## src/rtl/inj_pkg.sv

```systemverilog
// Shared types and defaults for the injection scheduler and the per-node
// dataout buffers it sequences.
package inj_pkg;

  localparam int DEF_NUM_NODES      = 16;
  localparam int DEF_WORDS_PER_NODE = 30;

  localparam logic MODE_SEQ = 1'b0;
  localparam logic MODE_PAR = 1'b1;

  typedef enum logic [2:0] {
    ST_IDLE    = 3'd0,
    ST_RUN_SEQ = 3'd1,
    ST_GAP     = 3'd2,
    ST_RUN_PAR = 3'd3,
    ST_DONE    = 3'd4,
    ST_ERR     = 3'd5
  } inj_state_e;

  function automatic logic is_busy(input inj_state_e s);
    return (s == ST_RUN_SEQ) || (s == ST_GAP) || (s == ST_RUN_PAR);
  endfunction

endpackage

```

## src/rtl/inj_word_ctr.sv

```systemverilog
// Per-node accepted-word counter; saturates at WORDS and flags completion.
module inj_word_ctr
  import inj_pkg::*;
#(
  parameter int WORDS = DEF_WORDS_PER_NODE
) (
  input  logic clk,
  input  logic rst,
  input  logic inc_i,
  output logic last_o,
  output logic complete_o
);

  localparam int CNT_W = $clog2(WORDS + 1);

  logic [CNT_W-1:0] count_q, count_d;

  always_comb begin
    count_d = count_q;
    if (inc_i && (count_q != CNT_W'(WORDS))) begin
      count_d = count_q + CNT_W'(1);
    end
  end

  always_ff @(posedge clk or posedge rst) begin
    if (rst) begin
      count_q <= '0;
    end else begin
      count_q <= count_d;
    end
  end

  // last_o lets the controller retire a node on the same edge as its final word.
  assign last_o     = (count_q == CNT_W'(WORDS - 1));
  assign complete_o = (count_q == CNT_W'(WORDS));

endmodule

```

## src/rtl/inj_sched.sv

```systemverilog
// Injection scheduler: enables the per-node ROM buffers one at a time or all
// together, counts their valid words and reports done / error.
module inj_sched
  import inj_pkg::*;
#(
  parameter int NUM_NODES      = DEF_NUM_NODES,
  parameter int WORDS_PER_NODE = DEF_WORDS_PER_NODE,
  parameter int GAP_CYCLES     = 4,
  parameter int TIMEOUT        = 64,
  localparam int CW = (NUM_NODES > 1) ? $clog2(NUM_NODES) : 1,
  localparam int TW = $clog2(NUM_NODES * WORDS_PER_NODE + 1)
) (
  input  logic                 clk,
  input  logic                 rst,
  input  logic                 start_i,
  input  logic                 mode_i,
  input  logic                 stall_i,
  input  logic [NUM_NODES-1:0] node_valid_i,
  output logic [NUM_NODES-1:0] node_en_o,
  output logic                 busy_o,
  output logic                 done_o,
  output logic                 err_o,
  output logic [CW-1:0]        cur_node_o,
  output logic [TW-1:0]        total_words_o,
  output inj_state_e           state_o
);

  localparam int GW  = (GAP_CYCLES > 0) ? $clog2(GAP_CYCLES + 1) : 1;
  localparam int TOW = $clog2(TIMEOUT + 1);

  inj_state_e           state_q, state_d;
  logic [NUM_NODES-1:0] en_q, en_d, en_prev_q;
  logic [CW-1:0]        cur_node_q, cur_node_d;
  logic [GW-1:0]        gap_q, gap_d;
  logic [TOW-1:0]       tmo_q, tmo_d;
  logic [TW-1:0]        total_q, total_d;
  logic                 done_q, done_d, err_q, err_d, busy_q;

  logic [NUM_NODES-1:0] accept, inc, last, complete, fin;
  logic                 proto_err, timeout_hit, running, any_valid;
  logic [CW:0]          pop;
  logic [TW:0]          sum;

  // Stall gating is the only combinational path to the buffers.
  assign node_en_o = en_q & {NUM_NODES{~stall_i}};

  // A node may deliver a word while enabled or in the cycle after its enable dropped.
  assign accept    = (en_q | en_prev_q) & ~complete;
  assign inc       = node_valid_i & accept;
  assign proto_err = |(node_valid_i & ~accept);
  assign fin       = complete | (inc & last);
  assign any_valid = |node_valid_i;

  for (genvar g = 0; g < NUM_NODES; g++) begin : g_ctr
    inj_word_ctr #(.WORDS(WORDS_PER_NODE)) u_ctr (
      .clk       (clk),
      .rst       (rst),
      .inc_i     (inc[g]),
      .last_o    (last[g]),
      .complete_o(complete[g])
    );
  end

  // The watchdog only runs while buffers are meant to be enabled; a gap is deliberate silence.
  assign running     = (state_q == ST_RUN_SEQ) || (state_q == ST_RUN_PAR);
  assign tmo_d       = (!running || any_valid || stall_i) ? '0 : tmo_q + TOW'(1);
  assign timeout_hit = running && !any_valid && !stall_i && (tmo_q == TOW'(TIMEOUT - 1));

  always_comb begin
    pop = '0;
    for (int i = 0; i < NUM_NODES; i++) begin
      pop = pop + (CW + 1)'(inc[i]);
    end
    sum     = {1'b0, total_q} + (TW + 1)'(pop);
    total_d = sum[TW] ? '1 : sum[TW-1:0];
  end

  always_comb begin
    state_d    = state_q;
    en_d       = en_q;
    cur_node_d = cur_node_q;
    gap_d      = gap_q;
    done_d     = done_q;
    err_d      = err_q;
    case (state_q)
      ST_IDLE: begin
        if (start_i) begin
          if (mode_i == MODE_PAR) begin
            state_d = ST_RUN_PAR;
            en_d    = '1;
          end else begin
            state_d    = ST_RUN_SEQ;
            cur_node_d = '0;
            en_d       = NUM_NODES'(1);
          end
        end
      end
      ST_RUN_SEQ: begin
        if (proto_err) begin
          state_d = ST_ERR;
        end else if (fin[cur_node_q]) begin
          en_d = '0;
          if (cur_node_q == CW'(NUM_NODES - 1)) begin
            state_d = ST_DONE;
            done_d  = 1'b1;
          end else if (GAP_CYCLES > 0) begin
            state_d = ST_GAP;
            gap_d   = '0;
          end else begin
            cur_node_d = cur_node_q + CW'(1);
            en_d       = NUM_NODES'(1) << (cur_node_q + CW'(1));
          end
        end else if (timeout_hit) begin
          state_d = ST_ERR;
        end
      end
      ST_GAP: begin
        if (proto_err) begin
          state_d = ST_ERR;
        end else if (gap_q == GW'(GAP_CYCLES - 1)) begin
          state_d    = ST_RUN_SEQ;
          cur_node_d = cur_node_q + CW'(1);
          en_d       = NUM_NODES'(1) << (cur_node_q + CW'(1));
        end else begin
          gap_d = gap_q + GW'(1);
        end
      end
      ST_RUN_PAR: begin
        if (proto_err) begin
          state_d = ST_ERR;
        end else if (&fin) begin
          state_d = ST_DONE;
          done_d  = 1'b1;
          en_d    = '0;
        end else begin
          en_d = en_q & ~fin;
          if (timeout_hit) begin
            state_d = ST_ERR;
          end
        end
      end
      ST_DONE: en_d = '0;
      ST_ERR:  en_d = '0;
      default: state_d = ST_IDLE;
    endcase
    if (state_d == ST_ERR) begin
      en_d  = '0;
      err_d = 1'b1;
    end
  end

  always_ff @(posedge clk or posedge rst) begin
    if (rst) begin
      state_q    <= ST_IDLE;
      en_q       <= '0;
      en_prev_q  <= '0;
      cur_node_q <= '0;
      gap_q      <= '0;
      tmo_q      <= '0;
      total_q    <= '0;
      done_q     <= 1'b0;
      err_q      <= 1'b0;
      busy_q     <= 1'b0;
    end else begin
      state_q    <= state_d;
      en_q       <= en_d;
      en_prev_q  <= node_en_o;
      cur_node_q <= cur_node_d;
      gap_q      <= gap_d;
      tmo_q      <= tmo_d;
      total_q    <= total_d;
      done_q     <= done_d;
      err_q      <= err_d;
      busy_q     <= is_busy(state_d);
    end
  end

  assign busy_o        = busy_q;
  assign done_o        = done_q;
  assign err_o         = err_q;
  assign cur_node_o    = cur_node_q;
  assign total_words_o = total_q;
  assign state_o       = state_q;

endmodule

```

## config.mk

```make
export PLATFORM = asap7
export DESIGN_NAME = inj_sched
export DESIGN_NICKNAME = d
export VERILOG_FILES = /design/src/rtl/inj_pkg.sv /design/src/rtl/inj_word_ctr.sv /design/src/rtl/inj_sched.sv
export SDC_FILE = /design/constraint.sdc
export NUM_CORES = 1
export LEC_CHECK = 0
export ABC_AREA = 1
export BUFFER_PORTS_ARGS = -buffer_cell BUFx2_ASAP7_75t_R
export CELL_PAD_IN_SITES_DETAIL_PLACEMENT = 0
export CELL_PAD_IN_SITES_GLOBAL_PLACEMENT = 2
export CORE_MARGIN = 1.2
export CORE_UTILIZATION = 43
export CORNER = TC
export DETAILED_ROUTE_END_ITERATION = 10
export PLACE_DENSITY = 0.91
export SLEW_MARGIN = 20
export SYNTH_ARGS = -nofsm -noshare
export SYNTH_HDL_FRONTEND = slang
export SYNTH_HIERARCHICAL = 1
export SYNTH_MINIMUM_KEEP_SIZE = 0
export SYNTH_SLANG_ARGS = --single-unit
```

## constraint.sdc

```tcl
# times in ps, capacitances in fF
create_clock -name clk -period 820 [get_ports clk]
set_input_delay 164 -clock clk [delete_from_list [all_inputs] [get_ports clk]]
set_output_delay 164 -clock clk [all_outputs]
set_load 5 [all_outputs]
```

==> results of run 1 <==
-- layout by cell type (no fill, tap or decap), drive strengths merged, types with 16 or more instances in the layout --
master	count
INV	203
BUF	93
AO31	16
TIEHI	141
OAI21	17
AO21	20
AOI21	97
NOR2	202
XOR2	37
NOR3	51
OA21	23
AOI22	16
NAND2	120
DFFASRHQN	141
AND2	30
AND3	45
-- routing by layer --
metal | vias up | GRT usage (%) | wire length (µm)
M1 | 3805 | - | -
M2 | 5745 | 18.7 | 1230
M3 | 388 | 16.3 | 1540
M4 | 51 | 2.25 | 193
M5 | 0 | 1.54 | 47
M6 | 0 | 0 | 0
M7 | - | 0 | 0
-- worst paths after layout --
path	start	to	slack (ps)	cells after the start
hold / removal	err_o	err_o	56	1
max in group asynchronous	rst	tmo_q[6]	550	3
setup reg to reg	g_ctr[12].u_ctr/count_q[1]	total_words_o[2]	30	23
hold reg to reg	err_o	err_o	56	1
min in group asynchronous	rst	g_ctr[10].u_ctr/count_q[0]	122	2
setup / recovery	g_ctr[12].u_ctr/count_q[1]	total_words_o[2]	30	23
-- layout make-up --
cell class | count | area, µm² | area share (%)
clock inverter | 11 | 1.17 | 0.658
sequential | 141 | 53.5 | 30.2
multi-input combinational | 757 | 92.5 | 52.2
timing repair buffer | 72 | 5.50 | 3.10
inverter | 193 | 10.1 | 5.73
tie | 141 | 6.17 | 3.48
tap | 142 | 4.14 | 2.34
clock buffer | 21 | 4.16 | 2.34
-- worst max-delay path, cell delays in order, from the launching register on --
cell	delay [ps]
DFFASRHQNx1	85
INVx2	27
NAND2x2	17
NOR2x2	21
AOI21x1	21
AND2x2	31
FAx1	76
INVx1	27
FAx1	50
INVx1	20
FAx1	39
INVx1	19
FAx1	66
FAx1	32
INVx1	18
AO21x1	24
AO22x1	31
NOR2x1	18
OA21x2	27
NAND2x1	18
INVx1	27
NAND2x1	17
OR3x1	40
NAND2x1	15
-- cells by family (layout without fill, tap and decap cells) --
family	count (synthesis)	in the layout	synth area share, %
other cells	17	141	0.459
simple gates	499	499	35.5
buf+inv	236	297	9.43
compound gates	205	205	15.9
fa+ha+maj	14	14	1.67
flops	141	141	33.0
xor+xnor	39	39	4.01
-- through the flow --
stage	hold slack, ps	utilization (%)	area (µm²)	total power [mW]
final	56.2	47.8	177	1.04
after global routing	59.8	47.8	177	1.08
after CTS	57.2	47.8	177	1.05
after detailed placement	57.6	46.4	172	0.846
after global placement	57.1	46.4	172	0.839
after floorplan	53.8	-	167	0.825
-- what timing repair did --
item,CTS,global route
setup endpoints to repair,0,3
gates resized for setup,0,0
setup buffers,0,1
endpoints found under the hold margin,0,0
-- registers in the layout, indices dropped and copies added (netlist names) --
register and cells:
en_q 16, gap_q 3, cur_node_o 4, busy_o 1, g_ctr.u_ctr/count_q 80, err_o 1
done_o 1, tmo_q 7, state_o 3, total_words_o 9, en_prev_q 16
-- power by group through the flow --
stage	logic (mW)	registers (mW)	clock network, mW
finish	0.477	0.363	0.200
global route	0.501	0.369	0.211
CTS	0.479	0.364	0.203
floorplan	0.491	0.334	0
detailed placement	0.478	0.368	0
global placement	0.473	0.366	0
==> qor.txt, run 1 <==
Outcome - completed
Logic pwr share - 45.9%
Share of the synthesized area in the top cell type - 33.0%
Switching share of power - 47.4%
Later-pin clock latency in the skew report - 89 ps
Final worst setup slack - 29.5 ps
Placer congestion estimate - 0.582
F_max - 1270 MHz
Nets@finish - 1356
First-pass GRT wire length - 4.85 mm
Post-route antenna net violation count - 0
Slew @ Worst Pin - 184 ps
Most common cell in the netlist - DFFASRHQNx1
Yosys cell types - 45
Avg Inst Size Synth - 0.141 µm²
Static leakage - 132 nW
Final WL - 3.01 mm
Synth-to-layout area growth - 9.43%
Worst setup EP type - register
CTS tree - done
Final hold viol count - 0
Post-synth top area cell - DFFASRHQNx1
Clock Path Buffers - 2
Syn Inst Count - 1151
Clock Sinks - 141
Total GRT Usage - 7.97%
Share of cells above drive strength 1 - 30.8%
Unrepaired setup endpoints after global routing - no
Synth area leaders - DFFASRHQNx1 33%, NOR2x2 8.5%, AOI21x1 7.0%
Setup TNS - 0 ps
Die footprint - 476 µm²
Port bufs - 55
CP arrival - 857 ps
DR DRC count - 0
Max Cap Viol - 0
Final Cycle Share - 96.4%
Largest net degree at the start of global routing - 49
Core area - 371 µm²
Gr ovfl total - 0
Via count of the routed design - 9989
Die width - 21.8 µm
Commonest cells post-synth - 141 x DFFASRHQNx1, 134 x INVx1, 108 x NOR2x1
Minimum clock period - 790 ps
Ys flop type - DFFASRHQNx1
ANT cells - 0
# rows - 71
Endpoints failing setup - 0
Clock power share - 19.2%
CP Launch Type - register
Count of final max-slew check failures - 0
Peak supply drop - 1.72 mV
Cell Pwr Density - 5870 nW/µm²
Sw Pwr - 0.494 mW
Post-placement cell count - 1445
Fill cells - 1869
CTS Hold Bufs - 0
Vias in the first global route - 9299
Flop pwr share - 34.9%
Yosys synthesis warning count - 48
Slew Limit Headroom - 42.4%
Kind of critical path - register to register
Worst slack, placed - 3.45 ps
Maximum fanout along the worst path - 4
CTS Buf Count - 17
Post-synthesis register bit count - 141
Syn Std Cell Area - 162 µm²
Hold WC Path Type - register to register
I/O Pins - 56
DR pass1 iterations - 4
Die Y - 21.8 µm
Worst EP required - 887 ps
Post-route insts no fill - 1478
Internal power - 0.547 mW
Reg clk slew, reported paths - 16 ps
Post-synth ARST share - 100%
H-tree Lvls - 4
HPWL Detailed - 2.39 mm
Number of DRC markers after the initial detailed-route iteration - 146
DR WL/cell - 2.04 µm
Via-per-instance ratio - 6.76
Clock skew - 6.96 ps
Sequential area share after synthesis - 33.0%
Starting Density - 43.7%
Clk root buf - BUFx4
(Power assumes the default switching activity.)
==> inputs of run 2 (changes only) <==
--- a/config.mk
+++ b/config.mk
@@ -6,14 +6,15 @@
 export NUM_CORES = 1
 export LEC_CHECK = 0
 export ABC_AREA = 1
+export ABC_CLOCK_PERIOD_IN_PS = 710
 export BUFFER_PORTS_ARGS = -buffer_cell BUFx2_ASAP7_75t_R
 export CELL_PAD_IN_SITES_DETAIL_PLACEMENT = 0
 export CELL_PAD_IN_SITES_GLOBAL_PLACEMENT = 2
 export CORE_MARGIN = 1.2
-export CORE_UTILIZATION = 43
+export CORE_UTILIZATION = 39
 export CORNER = TC
 export DETAILED_ROUTE_END_ITERATION = 10
-export PLACE_DENSITY = 0.91
+export PLACE_DENSITY = 0.87
 export SLEW_MARGIN = 20
 export SYNTH_ARGS = -nofsm -noshare
 export SYNTH_HDL_FRONTEND = slang
==> constraint.sdc (replaced) <==
# times in ps, capacitances in fF
create_clock -name clk -period 710 [get_ports clk]
set_input_delay 142 -clock clk [delete_from_list [all_inputs] [get_ports clk]]
set_output_delay 142 -clock clk [all_outputs]
set_load 5 [all_outputs]
==> run 2 against run 1 <==
- core utilization down 1.7 points
- largest power group unchanged
- largest cell class unchanged
- clock skew is 0.91 ps lower
- die area grew 9.1%
- highest routed layer unchanged
- critical path type unchanged
==> qor.txt, run 2 (same netlist as run 1, synthesis figures left out) <==
Maximum fanout along the worst path - 3 (-1)
Kind of critical path - register to register
Clock Path Buffers - 2 (unchanged)
Number of DRC markers after the initial detailed-route iteration - 158 (+8.2%)
Clock skew - 6.05 ps (-0.912 ps)
Core area - 406 µm² (+9.5%)
HPWL Detailed - 2.50 mm (+4.6%)
Vias in the first global route - 9794 (+5.3%)
Fill cells - 2122 (+14%)
Reg2Reg Setup Slack - 7 ps (-23 ps)
Logic pwr share - 51.4% (+5.5 points)
Reg clk slew, reported paths - 15 ps (-2 ps)
Later-pin clock latency in the skew report - 88 ps (about the same)
Worst setup EP type - register
Share of cells above drive strength 1 - 36.3% (+5.6 points)
Worst EP required - 776 ps (-111 ps)
Count of final max-slew check failures - 0 (unchanged)
DR WL M3 - 1.59 mm (+3.2%)
Worst r2r path cells - 24 (+4.3%)
Post-route antenna net violation count - 0 (unchanged)
Max reg flops - 80 (unchanged)
Minimum clock period - 703 ps (-87.2 ps)
Largest register by flop count - g_ctr.u_ctr/count_q
Synth-to-layout area growth - 15.6%
# rows - 74 (+4.2%)
R2R Path Start - g_ctr[8].u_ctr/count_q[3]
Final hold viol count - 0 (unchanged)
Outcome - completed
First-pass GRT wire length - 4.99 mm (+3.0%)
Post-placement cell count - 1550 (+7.3%)
H-tree Lvls - 4 (unchanged)
Starting Density - 39.9% (-3.8 points)
Final Cycle Share - 99.0% (+2.6 points)
Setup TNS - 0 ps (unchanged)
Hold path depth - 1 (unchanged)
Hold WC Path Type - register to register
Port bufs - 55 (unchanged)
Die width - 22.8 µm (+4.5%)
I/O Pins - 56 (unchanged)
Endpoints failing setup - 0 (unchanged)
Nets@finish - 1462 (+7.8%)
Final WL - 3.12 mm (+3.4%)
Slew @ Worst Pin - 220 ps (+35.5 ps)
M2 wire length - 1.25 mm (+1.7%)
FF-to-FF End - total_words_o[2]
Crit. Startpoint - g_ctr[8].u_ctr/count_q[3]
Via count of the routed design - 10300 (+3.3%)
Clk root buf - BUFx4
Placer congestion estimate - 0.582 (about the same)
Largest net degree at the start of global routing - 46 (-6.1%)
Hold endpoint - err_o
Peak supply drop - 1.82 mV (+5.8%)
Cell Pwr Density - 6830 nW/µm² (+16%)
Post-route insts no fill - 1588 (+7.4%)
CP Launch Type - register
Min-delay src - err_o
Most frequent cells in the layout - 141 x DFFASRHQNx1, 141 x TIEHIx1, 130 x INVx1
Max Cap Viol - 0 (unchanged)
ANT cells - 0 (unchanged)
Clock power share - 18.3% (-0.9 points)
CP arrival - 769 ps (-88 ps)
F_max - 1420 MHz (+12%)
Internal power - 0.705 mW (+29%)
DR DRC count - 0 (unchanged)
Static leakage - 150 nW (+14%)
CTS Buf Count - 17 (unchanged)
Flop pwr share - 30.4% (-4.5 points)
Clock Sinks - 141 (unchanged)
CTS tree - done
Gr ovfl total - 0 (unchanged)
Top Registers - g_ctr.u_ctr/count_q (80), en_prev_q (16), en_q (16)
DR WL/cell - 1.96 µm (-3.8%)
Switching share of power - 44.8% (-2.6 points)
Total GRT Usage - 7.62% (-0.36 points)
Sw Pwr - 0.573 mW (+16%)
Slew Limit Headroom - 31.3% (-11 points)
Die Y - 22.8 µm (+4.5%)
Unrepaired setup endpoints after global routing - yes
Via-per-instance ratio - 6.50 (-3.9%)
DR pass1 iterations - 4 (unchanged)
M4 wire length - 201 µm (+4.1%)
Die footprint - 519 µm² (+9.1%)
## run 2: worst max-delay path by stage
stage | endpoint | cells past startpoint
2_1_floorplan | total_words_o[0] | 23
3_3_place_gp | total_words_o[0] | 21
3_5_place_dp | total_words_o[2] | 21
4_1_cts | total_words_o[2] | 24
5_1_grt | total_words_o[2] | 24
6_report | total_words_o[2] | 24
## run 2: routing by layer
layer,global-route usage [%],up-vias,share of wire (%)
M5,1.83,0,2.2
M1,-,4014,-
M2,17.7,5904,40
M6,0,0,0
M3,15.7,337,51
M7,0,-,0
M4,1.86,60,6.5
## run 2: critical path, cell delays in order (launching register included)
cell         delay (ps)
DFFASRHQNx1          68
NOR2x2               19
NAND2x2              17
NOR2x2               13
AOI21x1              19
AND2x4               26
FAx1                 50
INVx1                23
FAx1                 57
INVx1                20
FAx1                 40
INVx1                18
FAx1                 57
BUFx3                28
FAx1                 21
INVx1                18
AO21x1               26
AO22x2               29
NOR2x1               15
OA21x2               28
NAND2x2              11
INVx2                10
NAND2x1              11
OR3x1                38
NAND2x1              18
## run 2: power by group through the flow
stage | Sequential, mW | Combinational, mW | Clock [mW]
final | 0.388 | 0.657 | 0.234
after CTS | 0.389 | 0.657 | 0.239
after global placement | 0.392 | 0.650 | 0
after floorplan | 0.385 | 0.569 | 0
after detailed placement | 0.394 | 0.655 | 0
after global routing | 0.394 | 0.689 | 0.246
## run 2: area by class of cell
| type | instances | area [µm²] | share of cell area (%) |
|---|---|---|---|
| timing repair buffer | 178 | 14.9 | 7.95 |
| tap | 148 | 4.32 | 2.30 |
| multi-input combinational | 757 | 93.1 | 49.7 |
| clock inverter | 3 | 0.233 | 0.125 |
| inverter | 193 | 10.2 | 5.44 |
| sequential | 141 | 53.5 | 28.5 |
| clock buffer | 27 | 4.96 | 2.65 |
| tie | 141 | 6.17 | 3.29 |
## run 2: repair_timing
action | in CTS | in global routing
resized for setup | 0 | 3
pin swaps | 0 | 18
endpoints found under the setup margin | 3 | 5
gates cloned | 0 | 0
hold buffers | 0 | 0
setup buffers | 1 | 9
## run 2: per-stage QoR
stage	instance area (µm²)	util, %	hold WS, ps	power [mW]	worst slack (ps)
after floorplan	168	-	53.8	0.954	-13.7
after detailed placement	181	44.7	58.8	1.05	-33.6
after global placement	181	44.7	60.4	1.04	-32.2
final	187	46.2	57.6	1.28	6.76
after CTS	187	46.0	58.5	1.29	9.87
after global routing	187	46.2	59.7	1.33	-26.2
==> inputs of run 3 (changes only) <==
--- a/config.mk
+++ b/config.mk
@@ -7,13 +7,13 @@
 export LEC_CHECK = 0
 export ABC_AREA = 1
 export ABC_CLOCK_PERIOD_IN_PS = 710
-export BUFFER_PORTS_ARGS = -buffer_cell BUFx2_ASAP7_75t_R
 export CELL_PAD_IN_SITES_DETAIL_PLACEMENT = 0
 export CELL_PAD_IN_SITES_GLOBAL_PLACEMENT = 2
 export CORE_MARGIN = 1.2
-export CORE_UTILIZATION = 39
+export CORE_UTILIZATION = 40
 export CORNER = TC
 export DETAILED_ROUTE_END_ITERATION = 10
+export DONT_BUFFER_PORTS = 1
 export PLACE_DENSITY = 0.87
 export SLEW_MARGIN = 20
 export SYNTH_ARGS = -nofsm -noshare
==> run 3 against run 2 <==
- sequential cell count did not move
- critical endpoint is now total_words_o[0]
- count of clock-buffer cells in the layout fell by 2
- non-clock buffer count fell by 64
- critical path depth did not move
- register-to-register slack improved by 11 ps
- power fell by 1.3%
- wire length fell by 0.93%
- core utilization barely moved
- fmax rose by 1.6%
- sequential share of layout area rose by 0.76 points
- clock skew rose by 0.70 ps
- global-route usage rose by 0.11 points
==> qor.txt, run 3 (same netlist as run 1, synthesis figures left out) <==
Grt M3 use - 15.3% (-0.39 points)
Most frequent cells in the layout - 141 x DFFASRHQNx1, 141 x TIEHIx1, 129 x INVx1
Number of DRC markers after the initial detailed-route iteration - 173 (+9.5%)
CTS Buf Count - 17 (unchanged)
Maximum fanout along the worst path - 3 (unchanged)
Unrepaired setup endpoints after global routing - yes
Endpoints failing setup - 0 (unchanged)
Final Cycle Share - 97.5% (-1.6 points)
Via-per-instance ratio - 6.60 (+1.6%)
Switching share of power - 45.3% (+0.49 points)
DR WL/cell - 2.02 µm (+3.2%)
Outcome - completed
CP Launch Type - register
Static leakage - 143 nW (-4.7%)
Worst EP required - 778 ps (+2 ps)
Flop pwr share - 30.7% (+0.3 points)
DR WL M3 - 1.52 mm (-4.2%)
Logic pwr share - 50.6% (-0.8 points)
Largest net degree at the start of global routing - 35 (-24%)
HPWL Detailed - 2.48 mm (-0.78%)
Largest register by flop count - g_ctr.u_ctr/count_q
Gr ovfl total - 0 (unchanged)
Clock Path Buffers - 2 (unchanged)
M2 wire length - 1.11 mm (-11%)
Sw Pwr - 0.572 mW (-0.18%)
Die footprint - 507 µm² (-2.2%)
Core area - 395 µm² (-2.7%)
M4 Usage GRT - 3.53% (+1.7 points)
I/O Pins - 56 (unchanged)
ANT cells - 0 (unchanged)
Internal power - 0.690 mW (-2.2%)
Slew Limit Headroom - 41.8% (+10 points)
# rows - 73 (-1.4%)
Total GRT Usage - 7.73% (+0.11 points)
Slew @ Worst Pin - 186 ps (-33.5 ps)
Clk root buf - BUFx4
GR Layer Usage M2 - 16.6% (-1.1 points)
Nets@finish - 1398 (-4.4%)
CTS tree - done
Cell Pwr Density - 6920 nW/µm² (+1.3%)
Layout Utilization - 46.2% (about the same)
Final WL - 3.09 mm (-0.93%)
DR DRC count - 0 (unchanged)
Starting Density - 41.0% (+1.1 points)
Max Cap Viol - 0 (unchanged)
Hold WC Path Type - input port to asynchronous set/reset pin
DR pass1 iterations - 4 (unchanged)
Worst setup EP type - register
Reg clk slew, reported paths - 16 ps (about the same)
Minimum clock period - 692 ps (-11.2 ps)
Most Crowded Layer GR - M2
M4 wire length - 328 µm (+63%)
Synth-to-layout area growth - 12.7%
Share of cells above drive strength 1 - 33.5% (-2.8 points)
Clock Sinks - 141 (unchanged)
Kind of critical path - register to register
First-pass GRT wire length - 4.96 mm (-0.64%)
Max reg flops - 80 (unchanged)
Post-route antenna net violation count - 0 (unchanged)
H-tree Lvls - 4 (unchanged)
Clock power share - 18.6% (+0.3 points)
Vias in the first global route - 9559 (-2.4%)
Setup TNS - 0 ps (unchanged)
Count of final max-slew check failures - 0 (unchanged)
Top Registers - g_ctr.u_ctr/count_q (80), en_prev_q (16), en_q (16)
F_max - 1450 MHz (+1.6%)
Port bufs - 0 (-100%)
Peak supply drop - 2.47 mV (+35%)
Crit. Startpoint - g_ctr[12].u_ctr/count_q[3]
Die Y - 22.5 µm (-1.1%)
Placer congestion estimate - 0.591 (+1.6%)
Die width - 22.5 µm (-1.1%)
R2R Path Start - g_ctr[12].u_ctr/count_q[3]
Worst r2r path cells - 24 (unchanged)
Clock skew - 6.75 ps (+0.696 ps)
Final hold viol count - 0 (unchanged)
CTS Hold Bufs - 0 (unchanged)
Later-pin clock latency in the skew report - 90 ps (+2 ps)
Hold Worst Slack - 45.0 ps (-12.7 ps)
Via count of the routed design - 10100 (-2.5%)
CP arrival - 760 ps (-9 ps)
[run 3: changes by cell type in the layout (fill, tap and decap cells not counted)]
cell    before  now
INVx1      130  129
BUFx3      121  114
AND2x4       5    6
INVx2       42   43
AND2x2      25   24
BUFx8        2    3
BUFx2       58    2
INVx4        3    6
BUFx6f       2    0
INVx5       17   18
BUFx10      21   19
[run 3: worst paths after layout]
kind | to | slack (ps)
hold reg to reg | err_o | 58
max in group asynchronous | gap_q[1] | 521
setup / recovery | total_words_o[0] | 18
hold / removal | g_ctr[9].u_ctr/count_q[1] | 45
setup reg to reg | total_words_o[0] | 18
min in group clk | err_o | 58
[run 3: stage by stage]
stage	std cells	cell area [µm²]	setup WS (ps)	total power [mW]
floorplan	1275	168	-13.7	0.954
global placement	1484	176	-19.7	1.02
detailed placement	1484	176	-19.5	1.03
CTS	1517	182	0.0485	1.27
global route	1524	182	-16.8	1.31
finish	1524	182	18.0	1.26
[run 3: layout make-up]
class	count	area [µm²]
Timing Repair Buffer	114	9.97
Sequential cell	141	53.5
Tap cell	146	4.26
Clock inverter	7	0.598
Tie cell	141	6.17
Inverter	193	10.2
Multi-Input combinational cell	757	93.1
Fill cell	2013	212
Clock buffer	25	4.65
[run 3: routing by layer]
layer | part of all wire (%) | vias to the layer above
M7 | 0 | -
M6 | 0 | 0
M5 | 3.9 | 0
M4 | 11 | 73
M3 | 49 | 449
M2 | 36 | 5646
M1 | - | 3885
[run 3: worst max-delay path: stages (launching register included)]
cell,delay [ps]
DFFASRHQNx1,70
NOR2x2,20
NAND2x2,14
NOR2x2,12
AOI21x1,13
AND2x4,26
FAx1,59
INVx1,18
FAx1,52
INVx1,22
FAx1,40
INVx1,18
FAx1,54
BUFx3,28
FAx1,21
INVx1,17
AO21x1,24
AO22x2,28
NOR2x1,15
OA21x2,28
NAND2x2,11
INVx2,11
NAND2x1,11
OR3x1,40
NAND2x1,18
[run 3: what timing repair did]
action,in CTS,in global routing
setup buffers,1,8
gates resized for setup,0,4
cloned,0,0
pin swaps,1,21
setup endpoints to repair,4,8
[run 3: power by group through the flow]
stage          logic, mW  clock network (mW)  registers, mW
2_1_floorplan      0.569                   0          0.385
3_3_place_gp       0.631                   0          0.392
3_5_place_dp       0.637                   0          0.394
4_1_cts            0.639               0.238          0.389
5_1_grt            0.672               0.247          0.394
6_report           0.639               0.235          0.388
